`src/rtl/world_clock_pkg.sv`:
```
// Shared types and constants for the world-clock front-panel controller:
// mode encoding, increment-pulse bit positions and per-mode blink patterns.
package world_clock_pkg;

    typedef enum logic [2:0] {
        SHOW_TIME = 3'd0,
        SHOW_DATE = 3'd1,
        SET_HOUR  = 3'd2,
        SET_MIN   = 3'd3,
        SET_DAY   = 3'd4,
        SET_MONTH = 3'd5,
        SET_YEAR  = 3'd6
    } mode_e;

    localparam int INC_HOUR  = 4;
    localparam int INC_MIN   = 3;
    localparam int INC_DAY   = 2;
    localparam int INC_MONTH = 1;
    localparam int INC_YEAR  = 0;

    // bit3 = ss7/6 ... bit0 = ss1/0
    localparam logic [3:0] BLINK_HOUR  = 4'b1010;
    localparam logic [3:0] BLINK_MIN   = 4'b0101;
    localparam logic [3:0] BLINK_DAY   = 4'b1000;
    localparam logic [3:0] BLINK_MONTH = 4'b0100;
    localparam logic [3:0] BLINK_YEAR  = 4'b0011;

    function automatic logic is_set_mode(input mode_e m);
        return (m == SET_HOUR) || (m == SET_MIN) || (m == SET_DAY) ||
               (m == SET_MONTH) || (m == SET_YEAR);
    endfunction

    function automatic mode_e next_mode(input mode_e m);
        mode_e n;
        case (m)
            SHOW_TIME: n = SET_HOUR;
            SHOW_DATE: n = SET_HOUR;
            SET_HOUR:  n = SET_MIN;
            SET_MIN:   n = SET_DAY;
            SET_DAY:   n = SET_MONTH;
            SET_MONTH: n = SET_YEAR;
            default:   n = SHOW_TIME;
        endcase
        return n;
    endfunction

    function automatic logic [4:0] inc_of(input mode_e m);
        logic [4:0] v;
        v = '0;
        case (m)
            SET_HOUR:  v[INC_HOUR]  = 1'b1;
            SET_MIN:   v[INC_MIN]   = 1'b1;
            SET_DAY:   v[INC_DAY]   = 1'b1;
            SET_MONTH: v[INC_MONTH] = 1'b1;
            SET_YEAR:  v[INC_YEAR]  = 1'b1;
            default:   v = '0;
        endcase
        return v;
    endfunction

    function automatic logic [3:0] blink_of(input mode_e m);
        logic [3:0] v;
        case (m)
            SET_HOUR:  v = BLINK_HOUR;
            SET_MIN:   v = BLINK_MIN;
            SET_DAY:   v = BLINK_DAY;
            SET_MONTH: v = BLINK_MONTH;
            SET_YEAR:  v = BLINK_YEAR;
            default:   v = '0;
        endcase
        return v;
    endfunction

    function automatic logic disp_of(input mode_e m);
        return (m == SHOW_DATE) || (m == SET_DAY) || (m == SET_MONTH) || (m == SET_YEAR);
    endfunction

endpackage

```
`src/rtl/btn_sync_edge.sv`:
```
// Two-flop synchronizer plus registered rising-edge detector for one push button.
// A press sampled at cycle N gives edge_o at cycle N+2.
module btn_sync_edge (
    input  logic clk,
    input  logic reset_n,
    input  logic btn_i,
    output logic level_o,
    output logic edge_o
);

    logic sync1_q;
    logic sync2_q;
    logic prev_q;
    logic edge_q;
    logic prime1_q;
    logic prime2_q;
    logic armed_q;

    // armed_q only sets once the synchronizer holds a real sample and has seen
    // the button released, so a button held through reset stays silent.
    always_ff @(posedge clk or negedge reset_n) begin
        if (!reset_n) begin
            sync1_q  <= 1'b0;
            sync2_q  <= 1'b0;
            prev_q   <= 1'b0;
            edge_q   <= 1'b0;
            prime1_q <= 1'b0;
            prime2_q <= 1'b0;
            armed_q  <= 1'b0;
        end else begin
            sync1_q  <= btn_i;
            sync2_q  <= sync1_q;
            prev_q   <= sync2_q;
            edge_q   <= sync2_q & ~prev_q & armed_q;
            prime1_q <= 1'b1;
            prime2_q <= prime1_q;
            armed_q  <= armed_q | (prime2_q & ~sync2_q);
        end
    end

    assign level_o = sync2_q & armed_q;
    assign edge_o  = edge_q;

endmodule

```
`src/rtl/world_clock_ctrl.sv`:
```
// Front-panel mode controller for a world clock: mode/page/up buttons, set-mode
// timeout, auto-repeat increment and digit blinking.
//   state     | meaning
//   SHOW_TIME | time view, buttons page/mode active
//   SHOW_DATE | date view, buttons page/mode active
//   SET_HOUR  | editing hours (time view)
//   SET_MIN   | editing minutes (time view)
//   SET_DAY   | editing day (date view)
//   SET_MONTH | editing month (date view)
//   SET_YEAR  | editing year (date view)
module world_clock_ctrl
    import world_clock_pkg::*;
#(
    parameter int TIMEOUT_S  = 10,
    parameter int REPEAT_DLY = 2
) (
    input  logic       clk,
    input  logic       reset_n,
    input  logic       tick_1hz,
    input  logic       btn_mode,
    input  logic       btn_page,
    input  logic       btn_up,
    output logic [2:0] mode,
    output logic       disp_sel,
    output logic [4:0] inc,
    output logic [3:0] blink_mask,
    output logic       setting
);

    localparam int TW = $clog2(TIMEOUT_S + 1);
    localparam int RW = $clog2(REPEAT_DLY + 1);

    logic mode_edge, page_edge, up_edge;
    logic mode_level, page_level, up_level;
    logic unused_levels;

    btn_sync_edge u_sync_mode (
        .clk     (clk),
        .reset_n (reset_n),
        .btn_i   (btn_mode),
        .level_o (mode_level),
        .edge_o  (mode_edge)
    );

    btn_sync_edge u_sync_page (
        .clk     (clk),
        .reset_n (reset_n),
        .btn_i   (btn_page),
        .level_o (page_level),
        .edge_o  (page_edge)
    );

    btn_sync_edge u_sync_up (
        .clk     (clk),
        .reset_n (reset_n),
        .btn_i   (btn_up),
        .level_o (up_level),
        .edge_o  (up_edge)
    );

    assign unused_levels = mode_level | page_level;

    mode_e         state_q, state_d;
    logic [TW-1:0] tmo_q, tmo_d;
    logic [RW-1:0] rep_q, rep_d;
    logic          phase_q, phase_d;
    logic [4:0]    inc_q, inc_d;
    logic          disp_q;
    logic          set_q;
    logic [3:0]    blink_q;

    logic any_edge;
    logic in_set;
    logic rep_active;
    logic rep_fire;
    logic timeout_hit;

    assign any_edge    = mode_edge | page_edge | up_edge;
    assign in_set      = is_set_mode(state_q);
    assign rep_active  = up_level & in_set;
    assign rep_fire    = rep_active & tick_1hz & (int'(rep_q) >= REPEAT_DLY - 1);
    // Any button activity restarts the idle window, so it also blocks a timeout.
    assign timeout_hit = ~any_edge & in_set & tick_1hz & (int'(tmo_q) >= TIMEOUT_S - 1);

    always_comb begin
        state_d = state_q;
        tmo_d   = tmo_q;
        rep_d   = rep_q;
        phase_d = phase_q;
        inc_d   = '0;

        if (mode_edge) begin
            state_d = next_mode(state_q);
        end else if (page_edge && state_q == SHOW_TIME) begin
            state_d = SHOW_DATE;
        end else if (page_edge && state_q == SHOW_DATE) begin
            state_d = SHOW_TIME;
        end else if (timeout_hit) begin
            state_d = SHOW_TIME;
        end

        if (!mode_edge && !timeout_hit && in_set && (up_edge || rep_fire)) begin
            inc_d = inc_of(state_q);
        end

        if (!rep_active) begin
            rep_d = '0;
        end else if (tick_1hz && int'(rep_q) < REPEAT_DLY) begin
            rep_d = rep_q + RW'(1);
        end

        if (any_edge || state_d != state_q) begin
            tmo_d = '0;
        end else if (tick_1hz && in_set && int'(tmo_q) < TIMEOUT_S) begin
            tmo_d = tmo_q + TW'(1);
        end

        if (any_edge) begin
            phase_d = 1'b0;
        end else if (tick_1hz) begin
            phase_d = ~phase_q;
        end
    end

    always_ff @(posedge clk or negedge reset_n) begin
        if (!reset_n) begin
            state_q <= SHOW_TIME;
            tmo_q   <= '0;
            rep_q   <= '0;
            phase_q <= 1'b0;
            inc_q   <= '0;
            disp_q  <= 1'b0;
            set_q   <= 1'b0;
            blink_q <= '0;
        end else begin
            state_q <= state_d;
            tmo_q   <= tmo_d;
            rep_q   <= rep_d;
            phase_q <= phase_d;
            inc_q   <= inc_d;
            disp_q  <= disp_of(state_d);
            set_q   <= is_set_mode(state_d);
            blink_q <= (phase_d && is_set_mode(state_d)) ? blink_of(state_d) : 4'b0000;
        end
    end

    assign mode       = state_q;
    assign disp_sel   = disp_q;
    assign inc        = inc_q;
    assign blink_mask = blink_q;
    assign setting    = set_q;

endmodule
```
`config.mk`:
```
export PLATFORM = asap7
export DESIGN_NAME = world_clock_ctrl
export DESIGN_NICKNAME = d
export VERILOG_FILES = /design/src/rtl/world_clock_pkg.sv /design/src/rtl/btn_sync_edge.sv /design/src/rtl/world_clock_ctrl.sv
export SDC_FILE = /design/constraint.sdc
export NUM_CORES = 1
export LEC_CHECK = 0
export ABC_AREA = 0
export BUFFER_PORTS_ARGS = -buffer_cell BUFx4_ASAP7_75t_R
export CAP_MARGIN = 5
export CORE_MARGIN = 2.5
export CORE_UTILIZATION = 58
export CORNER = TC
export CTS_CLUSTER_DIAMETER = 30
export DETAILED_ROUTE_END_ITERATION = 12
export GPL_ROUTABILITY_DRIVEN = 0
export PLACE_DENSITY = 0.89
export SETUP_SLACK_MARGIN = 30.0
export SLEW_MARGIN = 30
export SYNTH_ARGS = -nofsm -noshare
export SYNTH_HDL_FRONTEND = slang
export SYNTH_SLANG_ARGS = --single-unit
```
`constraint.sdc`:
```
# times in ps, capacitances in fF
create_clock -name clk -period 390 [get_ports clk]
set_input_delay 78 -clock clk [delete_from_list [all_inputs] [get_ports clk]]
set_output_delay 78 -clock clk [all_outputs]
set_load 10 [all_outputs]
```
; ---- After elaboration in Yosys (flattened, before gate mapping)
; Index checks and enable logic that the tools add are counted.
[totals]
out_inout_bits = 14
in_bits = 6
word_cells = 120
regBits = 38
[op_classes]
n_mux = 19
bitwise_logic = 29
n_reduce_logical = 27
add_sub_neg = 2
order_cmp = 4
n_eq_ne = 14
[op_table]
columns = cell, count
row1 = 4-bit one-hot mux with 5 select lines, 1
row2 = 3-bit equality test (second input constant), 6
row3 = 1-bit AND, 16
row4 = 3-bit one-hot mux with 5 select lines, 1
row5 = 1-bit logical OR, 13
row6 = 3-bit by 2-bit equality test with 1-bit output (second input constant), 4
row7 = 3-bit two-way mux, 4
row8 = 4-bit two-way mux, 3
row9 = 1-bit logical AND, 9
row10 = 1-bit NOT, 8
row11 = 1-bit two-way mux, 7
row12 = 3-bit by 1-bit equality test with 1-bit output (second input constant), 2
row13 = 5-bit two-way mux, 1
row14 = 1-bit OR, 5
row15 = 4-bit by 1-bit adder with 4-bit output (second input constant), 1
row16 = 4-bit >= comparator (second input constant), 1
row17 = 4-bit less-than comparator (second input constant), 1
row18 = 2-bit two-way mux, 2
row19 = 3-bit logical NOT, 1
row20 = 3-bit inequality test, 1
row21 = 2-bit by 1-bit adder with 2-bit output (second input constant), 1
row22 = 2-bit by 1-bit >= comparator with 1-bit output (second input constant), 1
row23 = 1-bit logical NOT, 2
row24 = 2-bit less-than comparator (second input constant), 1
row25 = 3 further kinds, 3

; ---- Logic depth before layout (Yosys ltp)
; Gate-level depths: netlist (run 1).
[depth]
ltp_word = 19
mapped_depth = 8
mapped_depth_nobuf = 6

; ---- Modules after synthesis
; Synthesis (run 1) repeated with hierarchy kept, for this count alone.
[unflattened]
hier_cells = 159
hier_area_um2 = 26.536
[by_module_without_submodules]
columns = mod, cells_each, n_inst, area_per_inst_um2, seq_area_each_um2
row1 = world_clock_ctrl, 114, 1, 16.650, 7.961
row2 = btn_sync_edge, 15, 3, 3.295, 2.654

; ---- Worst setup path after synthesis (run 1)
; No wires, ideal clock.
[synth_timing]
path_type = flip-flop to flip-flop
startpoint = register state_q[2] (netlist: mode[2])
endpoint = register blink_q[2] (netlist: blink_mask[2])
n_path_buf = 1
stages_incl_launch_ff = 7
path_slack_ps = 97.0
arrival_ps = 271.2
setup_time_ps = 21.8
path_cell_list = DFFASRHQNx1 > BUFx6f > INVx1 > OR4x1 > AOI22x1 > AO21x2 > AND4x2
[synth_between]
elab_chain_cells = 19
elab_cells_between_ends = 34
cone_classes = 11 x eq/ne / 7 x mux / 3 x bitwise / 13 x reduce/logical
[synth_rtl]
columns = item, line
row1 = "start, declared", world_clock_ctrl.sv:63  ; mode_e state_q, state_d;
row2 = "start signal, assigned", world_clock_ctrl.sv:136  ; state_q <= state_d;
row3 = 3-bit by 2-bit equality test with 1-bit output, "world_clock_pkg.sv:29, world_clock_pkg.sv:35"
row4 = 1-bit logical OR (3 in a row), world_clock_pkg.sv:29  ; return (m == SET_HOUR) || (m == SET_MIN) || (m == SET_DAY) ||
row5 = 1-bit logical OR, world_clock_pkg.sv:30  ; (m == SET_MONTH) || (m == SET_YEAR);
row6 = 1-bit AND (3 in a row), world_clock_ctrl.sv:83  ; assign timeout_hit = ~any_edge & in_set & tick_1hz & (int'(tmo_q) >= TIMEOUT_S - 1);
row7 = 3-bit two-way mux, world_clock_ctrl.sv:98  ; end else if (timeout_hit) begin
row8 = 3-bit two-way mux, world_clock_ctrl.sv:96  ; end else if (page_edge && state_q == SHOW_DATE) begin
row9 = 3-bit two-way mux, world_clock_ctrl.sv:94  ; end else if (page_edge && state_q == SHOW_TIME) begin
row10 = 3-bit two-way mux *, world_clock_ctrl.sv:92  ; if (mode_edge) begin
row11 = named net state_d[2], world_clock_ctrl.sv:63
row12 = 3-bit by 2-bit equality test with 1-bit output, "world_clock_pkg.sv:29, world_clock_pkg.sv:63"
row13 = 1-bit logical OR (3 in a row), world_clock_pkg.sv:29
row14 = 1-bit logical OR, world_clock_pkg.sv:30
row15 = 1-bit logical AND, world_clock_ctrl.sv:143  ; blink_q <= (phase_d && is_set_mode(state_d)) ? blink_of(state_d) : 4'b0000;
row16 = 4-bit two-way mux *, world_clock_ctrl.sv:143
row17 = "end signal, assigned", world_clock_ctrl.sv:143
row18 = "end, declared", world_clock_ctrl.sv:70  ; logic [3:0] blink_q;
; Mark *: on every way through the listed nets, which the timed path passes. The rest lies on a longest branch.
; A chain may end at the register's enable or synchronous reset.

; ---- Final worst setup path (run 1)
[layout_timing]
startpoint = register state_q[1] (netlist: mode[1])
endpoint = output mode[1]
[layout_rtl]
columns = item, line
row1 = "end, declared", world_clock_ctrl.sv:23  ; output logic [2:0] mode,
; No word-level cell between the ends.

==> results.yml, run 1 <==
outcome:
  outcome: "finished clean"
critical_path:
  rr_startpoint: "u_sync_mode.edge_o"
  crit_start: "mode[1]"
  worst_ep_arrival_time_ps: 224
  crit_type: "flip-flop to primary output"
  crit_path_end_kind: "primary output"
  crit_fanout: 8
  cp.required_ps: 312
  critPathLaunchType: "flip-flop"
detailed_routing:
  vias_per_cell: 5.68
  wirelength_um: 390
  wl_m4_um: 33
  vias: 1449
  first_pass_iters: 3
  ant_nets: 0
  wl_m3_um: 216
  wl_per_cell_um: 1.53
  drt_iter0_markers: 37
  drc_errors: 0
  m2Wirelength_um: 130
timing:
  finalClockSkew_ps: 4.63
  tightestPinTransition_ps: 88.3
  setup_tns_ps: 0
  fmax_ghz: 3.31
  relSlewSlack: 0.724
  grt_setup_unrepaired: "false"
  drv_slew: 0
  period_share: 0.775
  finalHoldViolations: 0
  setup_viol: 0
  finalCriticalPeriod_ps: 302
finish:
  multi_input_area_um2: 7.71
  drive_gt1_frac: 0.292
  area_growth_pct: 20.7
  n_antenna_cell: 0
  ff_latch_area_um2: 14.4
  fin_nets: 215
  num-fill-cells: 192
logic_synthesis:
  syn-cell-area_um2: 24.3
  synth.avg_cell_area_um2: 0.165
  synth_cell_types: 31
  synthFlopType: "DFFASRHQNx1"
  ys_seq_area_frac: 0.593
  async_flop_share: 1.00
  synth_warnings: 1
  synthCells: 147
  synth_seq_cells: 38
placement:
  dp_hpwl_um: 314
  portBuffers: 19
clock_network:
  cts_max_level: 2
  path_clk_slew_ps: 32
  cts_tree: "done"
  clk_path_buf_depth: 2
  ctsHoldBuffers: 0
  cts-buffers-inserted: 5
  cts-root-buf: "BUFx2"
  cts_setup_buffers: 0
  postCtsResizedCells: 0
  insertion_delay_ps: 52
  cts_sinks: 38
floorplanning:
  die_h_um: 11.5
  core_area_um2: 39.9
  io_pins: 20
  dieArea_um2: 132
  dieWidth_um: 11.5
  row_count: 23
  start_util: 0.609
run:
  drv_cap: 0
power:
  p_per_area_nw_per_um2: 12000
  total_power_uw: 351
  max-vdd-ir-drop_v: 0.00461
  p_leak_nw: 18.6
min_path:
  hold_start: "btn_up"
  hp-class: "primary input to flip-flop"
grt:
  gr-total-overflow: 0
  grt_pass1_vias: 1385
  grtUsageTotal: 0.0377
  grt_pass1_wl_um: 648
  grt_max_degree: 39
worst max-delay path, cell delays in order (launching register included):
cell and delay (ps):
DFFASRHQNx1 76, BUFx3 37, INVx2 19, BUFx4 39
area by class of cell:
type / count / area share
clock buffers: 6 / 0.0149
clock inverters: 1 / 0.00298
inverters: 31 / 0.0492
multi-input cells: 72 / 0.263
flip-flops and latches: 38 / 0.491
well taps: 46 / 0.0457
tie cells: 39 / 0.0582
repair buffers: 22 / 0.0750
cells in the final DEF, fill, tap and decap left out:
cell type and instances:
TIEHIx1 39, DFFASRHQNx1 38, INVx1 28, BUFx4 19
AND3x1 12, NAND2x1 6, AND2x2 6, BUFx2 6
NOR2x1 5, AND4x2 5, OA211x2 4, OAI21x1 4
OR3x1 3, XNOR2x2 3, AOI21x1 3, OA21x2 3
BUFx3 3, INVx2 2, NOR3x1 2, AO221x2 2
OR4x1 2, AO21x1 2, AO21x2 2, NAND3x1 1
OR4x2 1, AND2x4 1, INVx5 1, AOI22x1 1
OR2x2 1, OR5x1 1, XOR2x2 1, AND4x1 1
INVx4 1
final timing paths:
| kind | slack [ps] | to | depth (start not counted) |
|---|---|---|---|
| max in group asynchronous | 325 | u_sync_page.armed_q | 1 |
| setup reg to reg | 98 | blink_mask[2] | 6 |
| min in group asynchronous | 34 | disp_sel | 1 |
| setup / recovery | 88 | mode[1] | 3 |
| hold reg to reg | 46 | u_sync_mode.sync2_q | 1 |
| hold / removal | 28 | u_sync_up.sync1_q | 1 |
flip-flops by register name, summed over array words and instances, names as in the netlist, 2 cells and up:
| signal | count |
|---|---|
| tmo_q | 4 |
| blink_mask | 4 |
| rep_q | 2 |
| mode | 3 |
| inc | 5 |
synth_stat cells, types with 2 or more instances:
library cell / n / share of area
AO221x2: 2 / 0.013
OR3x1: 3 / 0.011
INVx1: 28 / 0.050
AO21x1: 2 / 0.0072
NOR2x1: 5 / 0.018
AND2x2: 6 / 0.022
OA21x2: 3 / 0.013
XNOR2x2: 3 / 0.020
AND3x1: 12 / 0.043
NAND2x1: 6 / 0.022
OA211x2: 4 / 0.019
AND4x2: 5 / 0.024
NOR3x1: 2 / 0.013
OR4x1: 2 / 0.0084
BUFx6f: 4 / 0.024
OAI21x1: 4 / 0.019
AO21x2: 2 / 0.0084
AOI21x1: 3 / 0.014
DFFASRHQNx1: 38 / 0.59
INVx2: 2 / 0.0048
stage by stage:
stage          instances   util  hold WS, ps  area [um^2]  worst slack [ps]
4_1_cts              255  0.735         26.5         29.3              86.6
3_5_place_dp         248  0.722         48.0         28.8               104
6_report             255  0.735         28.5         29.3              87.6
2_1_floorplan        185      -         46.6         26.0              97.0
5_1_grt              255  0.735         22.5         29.3              76.7
3_3_place_gp         248  0.722         47.1         28.8               108
kinds of logic (layout without fill, tap and decap cells):
group	Yosys count	count (layout)	share of synthesized area
simple gates	47	47	0.191
buf+inv	36	60	0.0882
compound gates	21	21	0.100
flops	38	38	0.593
xor+xnor	4	4	0.0264
other cells	1	39	0.00180
power breakdown:
group          switching (mW)  internal, mW
Sequential             0.0119         0.109
Combinational           0.111        0.0678
Clock                  0.0348        0.0168
metal layers:
layer	GRT usage	share of wire	vias up
M1	-	-	556
M2	0.0723	0.33	798
M3	0.0808	0.55	80
M4	0.0167	0.085	15
M5	0.0125	0.023	0
M6	0	0	0
M7	0	0	-
Power figures use the tool's default switching activity.
==> inputs of run 2 (changes only) <==
--- a/config.mk
+++ b/config.mk
@@ -5,16 +5,16 @@
 export SDC_FILE = /design/constraint.sdc
 export NUM_CORES = 1
 export LEC_CHECK = 0
-export ABC_AREA = 0
+export ABC_AREA = 1
 export BUFFER_PORTS_ARGS = -buffer_cell BUFx4_ASAP7_75t_R
 export CAP_MARGIN = 5
 export CORE_MARGIN = 2.5
-export CORE_UTILIZATION = 58
+export CORE_UTILIZATION = 53
 export CORNER = TC
 export CTS_CLUSTER_DIAMETER = 30
 export DETAILED_ROUTE_END_ITERATION = 12
 export GPL_ROUTABILITY_DRIVEN = 0
-export PLACE_DENSITY = 0.89
+export PLACE_DENSITY = 0.86
 export SETUP_SLACK_MARGIN = 30.0
 export SLEW_MARGIN = 30
 export SYNTH_ARGS = -nofsm -noshare
==> constraint.sdc (replaced) <==
# times in ps, capacitances in fF
create_clock -name clk -period 260 [get_ports clk]
set_input_delay 52 -clock clk [delete_from_list [all_inputs] [get_ports clk]]
set_output_delay 52 -clock clk [all_outputs]
set_load 10 [all_outputs]
==> run 2 against run 1 <==
  * The run now ends with setup timing unresolved
  * Hold slack worse by 23 ps
  * Sequential power up 34%
  * Register-to-register slack worse by 110 ps
  * Global-route usage up 0.49 points
  * Critical endpoint is now blink_mask[0]
  * Highest routed layer unchanged
==> results.yml, run 2 <==
timing:
  setup_tns_ps: -61.5
  period_share: 1.04
  fmax_ghz: 3.70
  setup_viol: 14
  grt_setup_unrepaired: "true"
  finalWorstSetupSlack_ps: -10.2
  relSlewSlack: 0.725
  drv_slew: 0
  finalCriticalPeriod_ps: 270
  finalHoldViolations: 0
  finalClockSkew_ps: 4.91
  tightestPinTransition_ps: 87.9
finish:
  drive_gt1_frac: 0.394
  design_area_um2: 37.7
  post_layout_nonfiller_instances: 334
  utilization: 0.797
  largest_reg_flops: 5
  area_growth_pct: 42.4
  layout_common_cells: "39 x TIEHIx1, 39 x BUFx3, 38 x DFFASRHQNx1, 34 x INVx1, 16 x BUFx4"
  n_antenna_cell: 0
  fin_nets: 289
critical_path:
  reg2reg_to: "blink_mask[0]"
  worst_ep_arrival_time_ps: 308
  crit_type: "flip-flop to flip-flop"
  cp.required_ps: 298
  ff2ff_path_depth: 9
  crit_fanout: 4
  rr_startpoint: "u_sync_up.edge_o"
  crit_path_end_kind: "flip-flop"
  regToRegSetupSlack_ps: -10
  critPathLaunchType: "flip-flop"
clock_network:
  cts_sinks: 38
  cts_tree: "done"
  insertion_delay_ps: 55
  cts_max_level: 2
  cts-root-buf: "BUFx2"
  clk_path_buf_depth: 2
  path_clk_slew_ps: 38
  cts-buffers-inserted: 5
floorplanning:
  io_pins: 20
  core_area_um2: 47.4
  start_util: 0.559
  row_count: 25
  die_h_um: 12.1
  dieWidth_um: 12.1
  dieArea_um2: 146
power:
  p_leak_nw: 28.7
  max-vdd-ir-drop_v: 0.00420
  p_per_area_nw_per_um2: 17100
logic_synthesis:
  synthXorXnorAreaFrac: 0.0242
  synth.avg_cell_area_um2: 0.153
  synthCells: 173
  syn-cell-area_um2: 26.5
  synth_warnings: 1
  synth_cell_types: 27
  yosys.area.top_type_share: 0.543
  yosysMostFrequentCell: "DFFASRHQNx1"
  yosys-top-cells-count: "38 x DFFASRHQNx1, 37 x INVx1, 16 x NAND2x1"
  ys_seq_area_frac: 0.543
  async_flop_share: 1.00
  synth_compound_area_frac: 0.131
  synth_area_leader_cell: "DFFASRHQNx1"
  synthAdderAreaFrac: 0
  synth_seq_cells: 38
  synthTopCellsByArea: "DFFASRHQNx1 54%, INVx1 6.1%, AOI21x1 5.3%"
  synth_comb_area_leader: "simple AND/OR/NAND/NOR gates"
  synth-simple-area-share: 0.191
  synthFlopType: "DFFASRHQNx1"
grt:
  gr-total-overflow: 0
  grtUsageTotal: 0.0426
  grt_pass1_wl_um: 809
  grt_pass1_vias: 1741
  grt_max_degree: 39
placement:
  portBuffers: 19
  dp_hpwl_um: 347
  place_area_um2: 33.7
  dp_cells: 302
min_path:
  hp-class: "primary input to async pin"
detailed_routing:
  vias: 1759
  wirelength_um: 528
  drc_errors: 0
  first_pass_iters: 3
  vias_per_cell: 5.27
  wl_per_cell_um: 1.58
  drt_iter0_markers: 38
  ant_nets: 0
run:
  drv_cap: 0
outcome:
  outcome: "finished with violations"
  violations: "setup timing"
==> run 2: cell count changes in the layout (fill, tap and decap cells not counted), moves of 5 or more <==
cell     delta
NAND2x2     +8
AND3x1      -7
AOI21x1     +9
INVx1       +6
BUFx3      +36
NOR2x1      +7
BUFx6f      +8
AND4x2      -5
==> run 2: worst max path at each step <==
| stage | start | to | slack (ps) | cells after the start |
|---|---|---|---|---|
| after floorplan | mode[0] | disp_sel | -15 | 8 |
| after global placement | mode[0] | blink_mask[0] | -0.6 | 9 |
| after detailed placement | mode[2] | blink_mask[2] | -4 | 9 |
| after CTS | mode[0] | blink_mask[2] | -2 | 10 |
| after global routing | mode[1] | blink_mask[2] | -18 | 9 |
| final | u_sync_up.edge_o | blink_mask[0] | -10 | 9 |
==> run 2: logic make-up after synthesis <==
logic type / after synthesis
other cells: 1
flops: 38
compound gates: 31
simple gates: 51
buf+inv: 48
xor+xnor: 4
==> run 2: power by group <==
part	switching, mW	internal [mW]
Clock	0.0627	0.0371
Combinational	0.207	0.177
Sequential	0.00965	0.152
Total	0.280	0.366
==> run 2: per-layer routing <==
metal	vias up	GRT usage	wire length, um
M7	-	0	0
M6	0	0	0
M5	0	0.00965	15
M4	13	0.0222	42
M3	75	0.101	302
M2	974	0.0718	168
M1	697	-	-
==> run 2: area by class of cell <==
class,count,area [um^2]
Sequential cell,38,14.4
Multi-Input combinational cell,86,9.65
Fill cell,179,9.64
Timing Repair Buffer,70,7.48
Inverter,43,2.30
Tie cell,39,1.71
Tap cell,50,1.46
Clock buffer,6,0.539
Clock inverter,2,0.204
==> run 2: critical path, cell delays in order (launching register included) <==
cell and delay, ps:
DFFASRHQNx1 76, NAND2x2 22, NOR2x2 14, INVx2 13, NOR2x1 14, AOI21x1 28, AOI21x1 33, INVx4 19
NAND2x2 16, AOI21x1 14
==> run 2: what timing repair did <==
action	4_1_cts	5_1_grt
hold buffers	3	0
setup buffers	12	9
setup endpoints to repair	22	23
resized for setup	26	3
pin swaps	7	8
hold endpoints to repair	3	0
==> run 2: stage by stage <==
stage                     power [mW]  hold WS (ps)  setup WS [ps]
after floorplan                0.382          30.8          -14.6
after global placement         0.459          47.1         -0.562
after detailed placement       0.463          48.4          -4.17
after CTS                      0.615          6.69          -1.90
after global routing           0.664          2.93          -17.9
final                          0.646          5.03          -10.2
==> inputs of run 3 (changes only) <==
--- a/config.mk
+++ b/config.mk
@@ -9,13 +9,14 @@
 export BUFFER_PORTS_ARGS = -buffer_cell BUFx4_ASAP7_75t_R
 export CAP_MARGIN = 5
 export CORE_MARGIN = 2.5
-export CORE_UTILIZATION = 53
+export CORE_UTILIZATION = 55
 export CORNER = TC
+export CTS_BUF_LIST = BUFx8_ASAP7_75t_R
 export CTS_CLUSTER_DIAMETER = 30
 export DETAILED_ROUTE_END_ITERATION = 12
 export GPL_ROUTABILITY_DRIVEN = 0
-export PLACE_DENSITY = 0.86
-export SETUP_SLACK_MARGIN = 30.0
+export PLACE_DENSITY = 0.89
+export SETUP_SLACK_MARGIN = 15.0
 export SLEW_MARGIN = 30
 export SYNTH_ARGS = -nofsm -noshare
 export SYNTH_HDL_FRONTEND = slang
==> run 3 against run 2 <==
  * The flow now finishes without violations
  * Die area decreased by 2.1%
  * Via count increased by 0.17%
  * First-iteration DRC count increased by 18%
  * Sequential cell count unchanged
  * Critical endpoint unchanged
  * Largest power group unchanged
  * Highest routed layer unchanged
==> results.yml, run 3 (same netlist as run 2, synthesis figures left out) <==
outcome:
  outcome: "finished clean"
critical_path:
  crit_fanout: 8
  crit_path_end_kind: "flip-flop"
  worst_ep_arrival_time_ps: 289
  rr_startpoint: "mode[2]"
  crit_start: "mode[2]"
  ff2ff_path_depth: 9
  cp.required_ps: 292
  crit_type: "flip-flop to flip-flop"
  critPathLaunchType: "flip-flop"
power:
  max-vdd-ir-drop_v: 0.00486
  p_per_area_nw_per_um2: 17600
  p_leak_nw: 27.2
  total_power_uw: 644
placement:
  dp_hpwl_um: 331
  pre_cts_slack_ps: -4.02
  portBuffers: 19
  place_area_um2: 33.0
finish:
  layout_commonest_cell: "TIEHIx1"
  n_antenna_cell: 0
  area_growth_pct: 38.2
  fin_nets: 277
  largest_reg_flops: 5
  design_area_um2: 36.6
  layout_common_cells: "39 x TIEHIx1, 38 x DFFASRHQNx1, 35 x BUFx3, 33 x INVx1, 16 x BUFx4"
  drive_gt1_frac: 0.375
timing:
  grt_setup_unrepaired: "true"
  finalClockSkew_ps: 2.47
  tightestPinTransition_ps: 92.1
  period_share: 0.988
  finalCriticalPeriod_ps: 257
  setup_tns_ps: 0
  fmax_ghz: 3.89
  relSlewSlack: 0.712
  setup_viol: 0
  finalHoldViolations: 0
  drv_slew: 0
  finalWorstSetupSlack_ps: 3.21
clock_network:
  cts-root-buf: "BUFx8"
  insertion_delay_ps: 49
  path_clk_slew_ps: 17
  cts_max_level: 2
  cts_sinks: 38
  clk_path_buf_depth: 2
  cts_tree: "done"
  cts-buffers-inserted: 5
detailed_routing:
  vias: 1762
  drc_errors: 0
  vias_per_cell: 5.51
  ant_nets: 0
  wl_per_cell_um: 1.54
  wirelength_um: 492
  drt_iter0_markers: 45
  first_pass_iters: 3
min_path:
  hp-class: "primary input to flip-flop"
  hold_start: "btn_up"
  whs_path_depth: 1
floorplanning:
  die_h_um: 11.9
  dieArea_um2: 143
  core_area_um2: 44.4
  start_util: 0.596
  row_count: 24
  dieWidth_um: 11.9
  io_pins: 20
grt:
  grt_max_degree: 39
  grt_pass1_wl_um: 772
  grtUsageTotal: 0.0429
  gr-total-overflow: 0
  grt_pass1_vias: 1680
run:
  drv_cap: 0
-- run 3: cell count changes in the layout (fill, tap and decap cells not counted), sizes merged --
cell	delta
BUF	-13
INV	+1
-- run 3: final timing paths --
| check | endpoint | slack [ps] |
|---|---|---|
| max | blink_mask[0] | 3 |
| min | u_sync_up.sync1_q | 11 |
| max reg2reg | blink_mask[0] | 3 |
| min reg2reg | u_sync_mode.sync2_q | 46 |
| max in group asynchronous | u_sync_mode.prev_q | 215 |
| min in group asynchronous | inc[4] | 16 |
-- run 3: layout make-up --
type                       instances  area, um^2
sequential                        38        14.4
multi-input combinational         86        9.65
fill                             162        7.81
timing repair buffer              58        6.07
inverter                          43        2.27
tie                               39        1.71
tap                               48        1.40
clock buffer                       5       0.875
clock inverter                     3       0.248
-- run 3: metal layers --
metal / vias to the layer above / routed length [um] / GRT usage
M7: - / 0 / 0
M3: 85 / 279 / 0.0958
M4: 13 / 48 / 0.0203
M6: 0 / 0 / 0
M5: 0 / 6 / 0.00993
M2: 991 / 157 / 0.0807
M1: 673 / - / -
-- run 3: where the power goes --
part / switching, mW / internal (mW) / total [mW]
combinational: 0.196 / 0.147 / 0.342
sequential: 0.0110 / 0.153 / 0.164
clock: 0.0662 / 0.0711 / 0.137
total: 0.273 / 0.371 / 0.644
-- run 3: through the flow --
stage	instances	util	hold WS [ps]
after CTS	316	0.806	11.0
after floorplan	211	-	30.8
final	320	0.824	11.1
after global placement	294	0.742	46.8
after global routing	320	0.824	8.47
after detailed placement	294	0.742	47.4
-- run 3: worst max-delay path, cell delays in order (launching register included) --
cell	delay [ps]
DFFASRHQNx1	60
BUFx6f	29
INVx8	9
OAI21x1	13
AOI21x1	19
AOI21x1	22
AOI21x1	32
BUFx3	30
NAND2x1	11
AOI21x1	12
-- run 3: repair_timing --
| item | 4_1_cts | 5_1_grt |
|---|---|---|
| hold buffers | 0 | 0 |
| resized for setup | 12 | 9 |
| pin swaps | 13 | 10 |
| cloned | 0 | 0 |
| setup endpoints to repair | 18 | 20 |
| setup buffers | 14 | 5 |
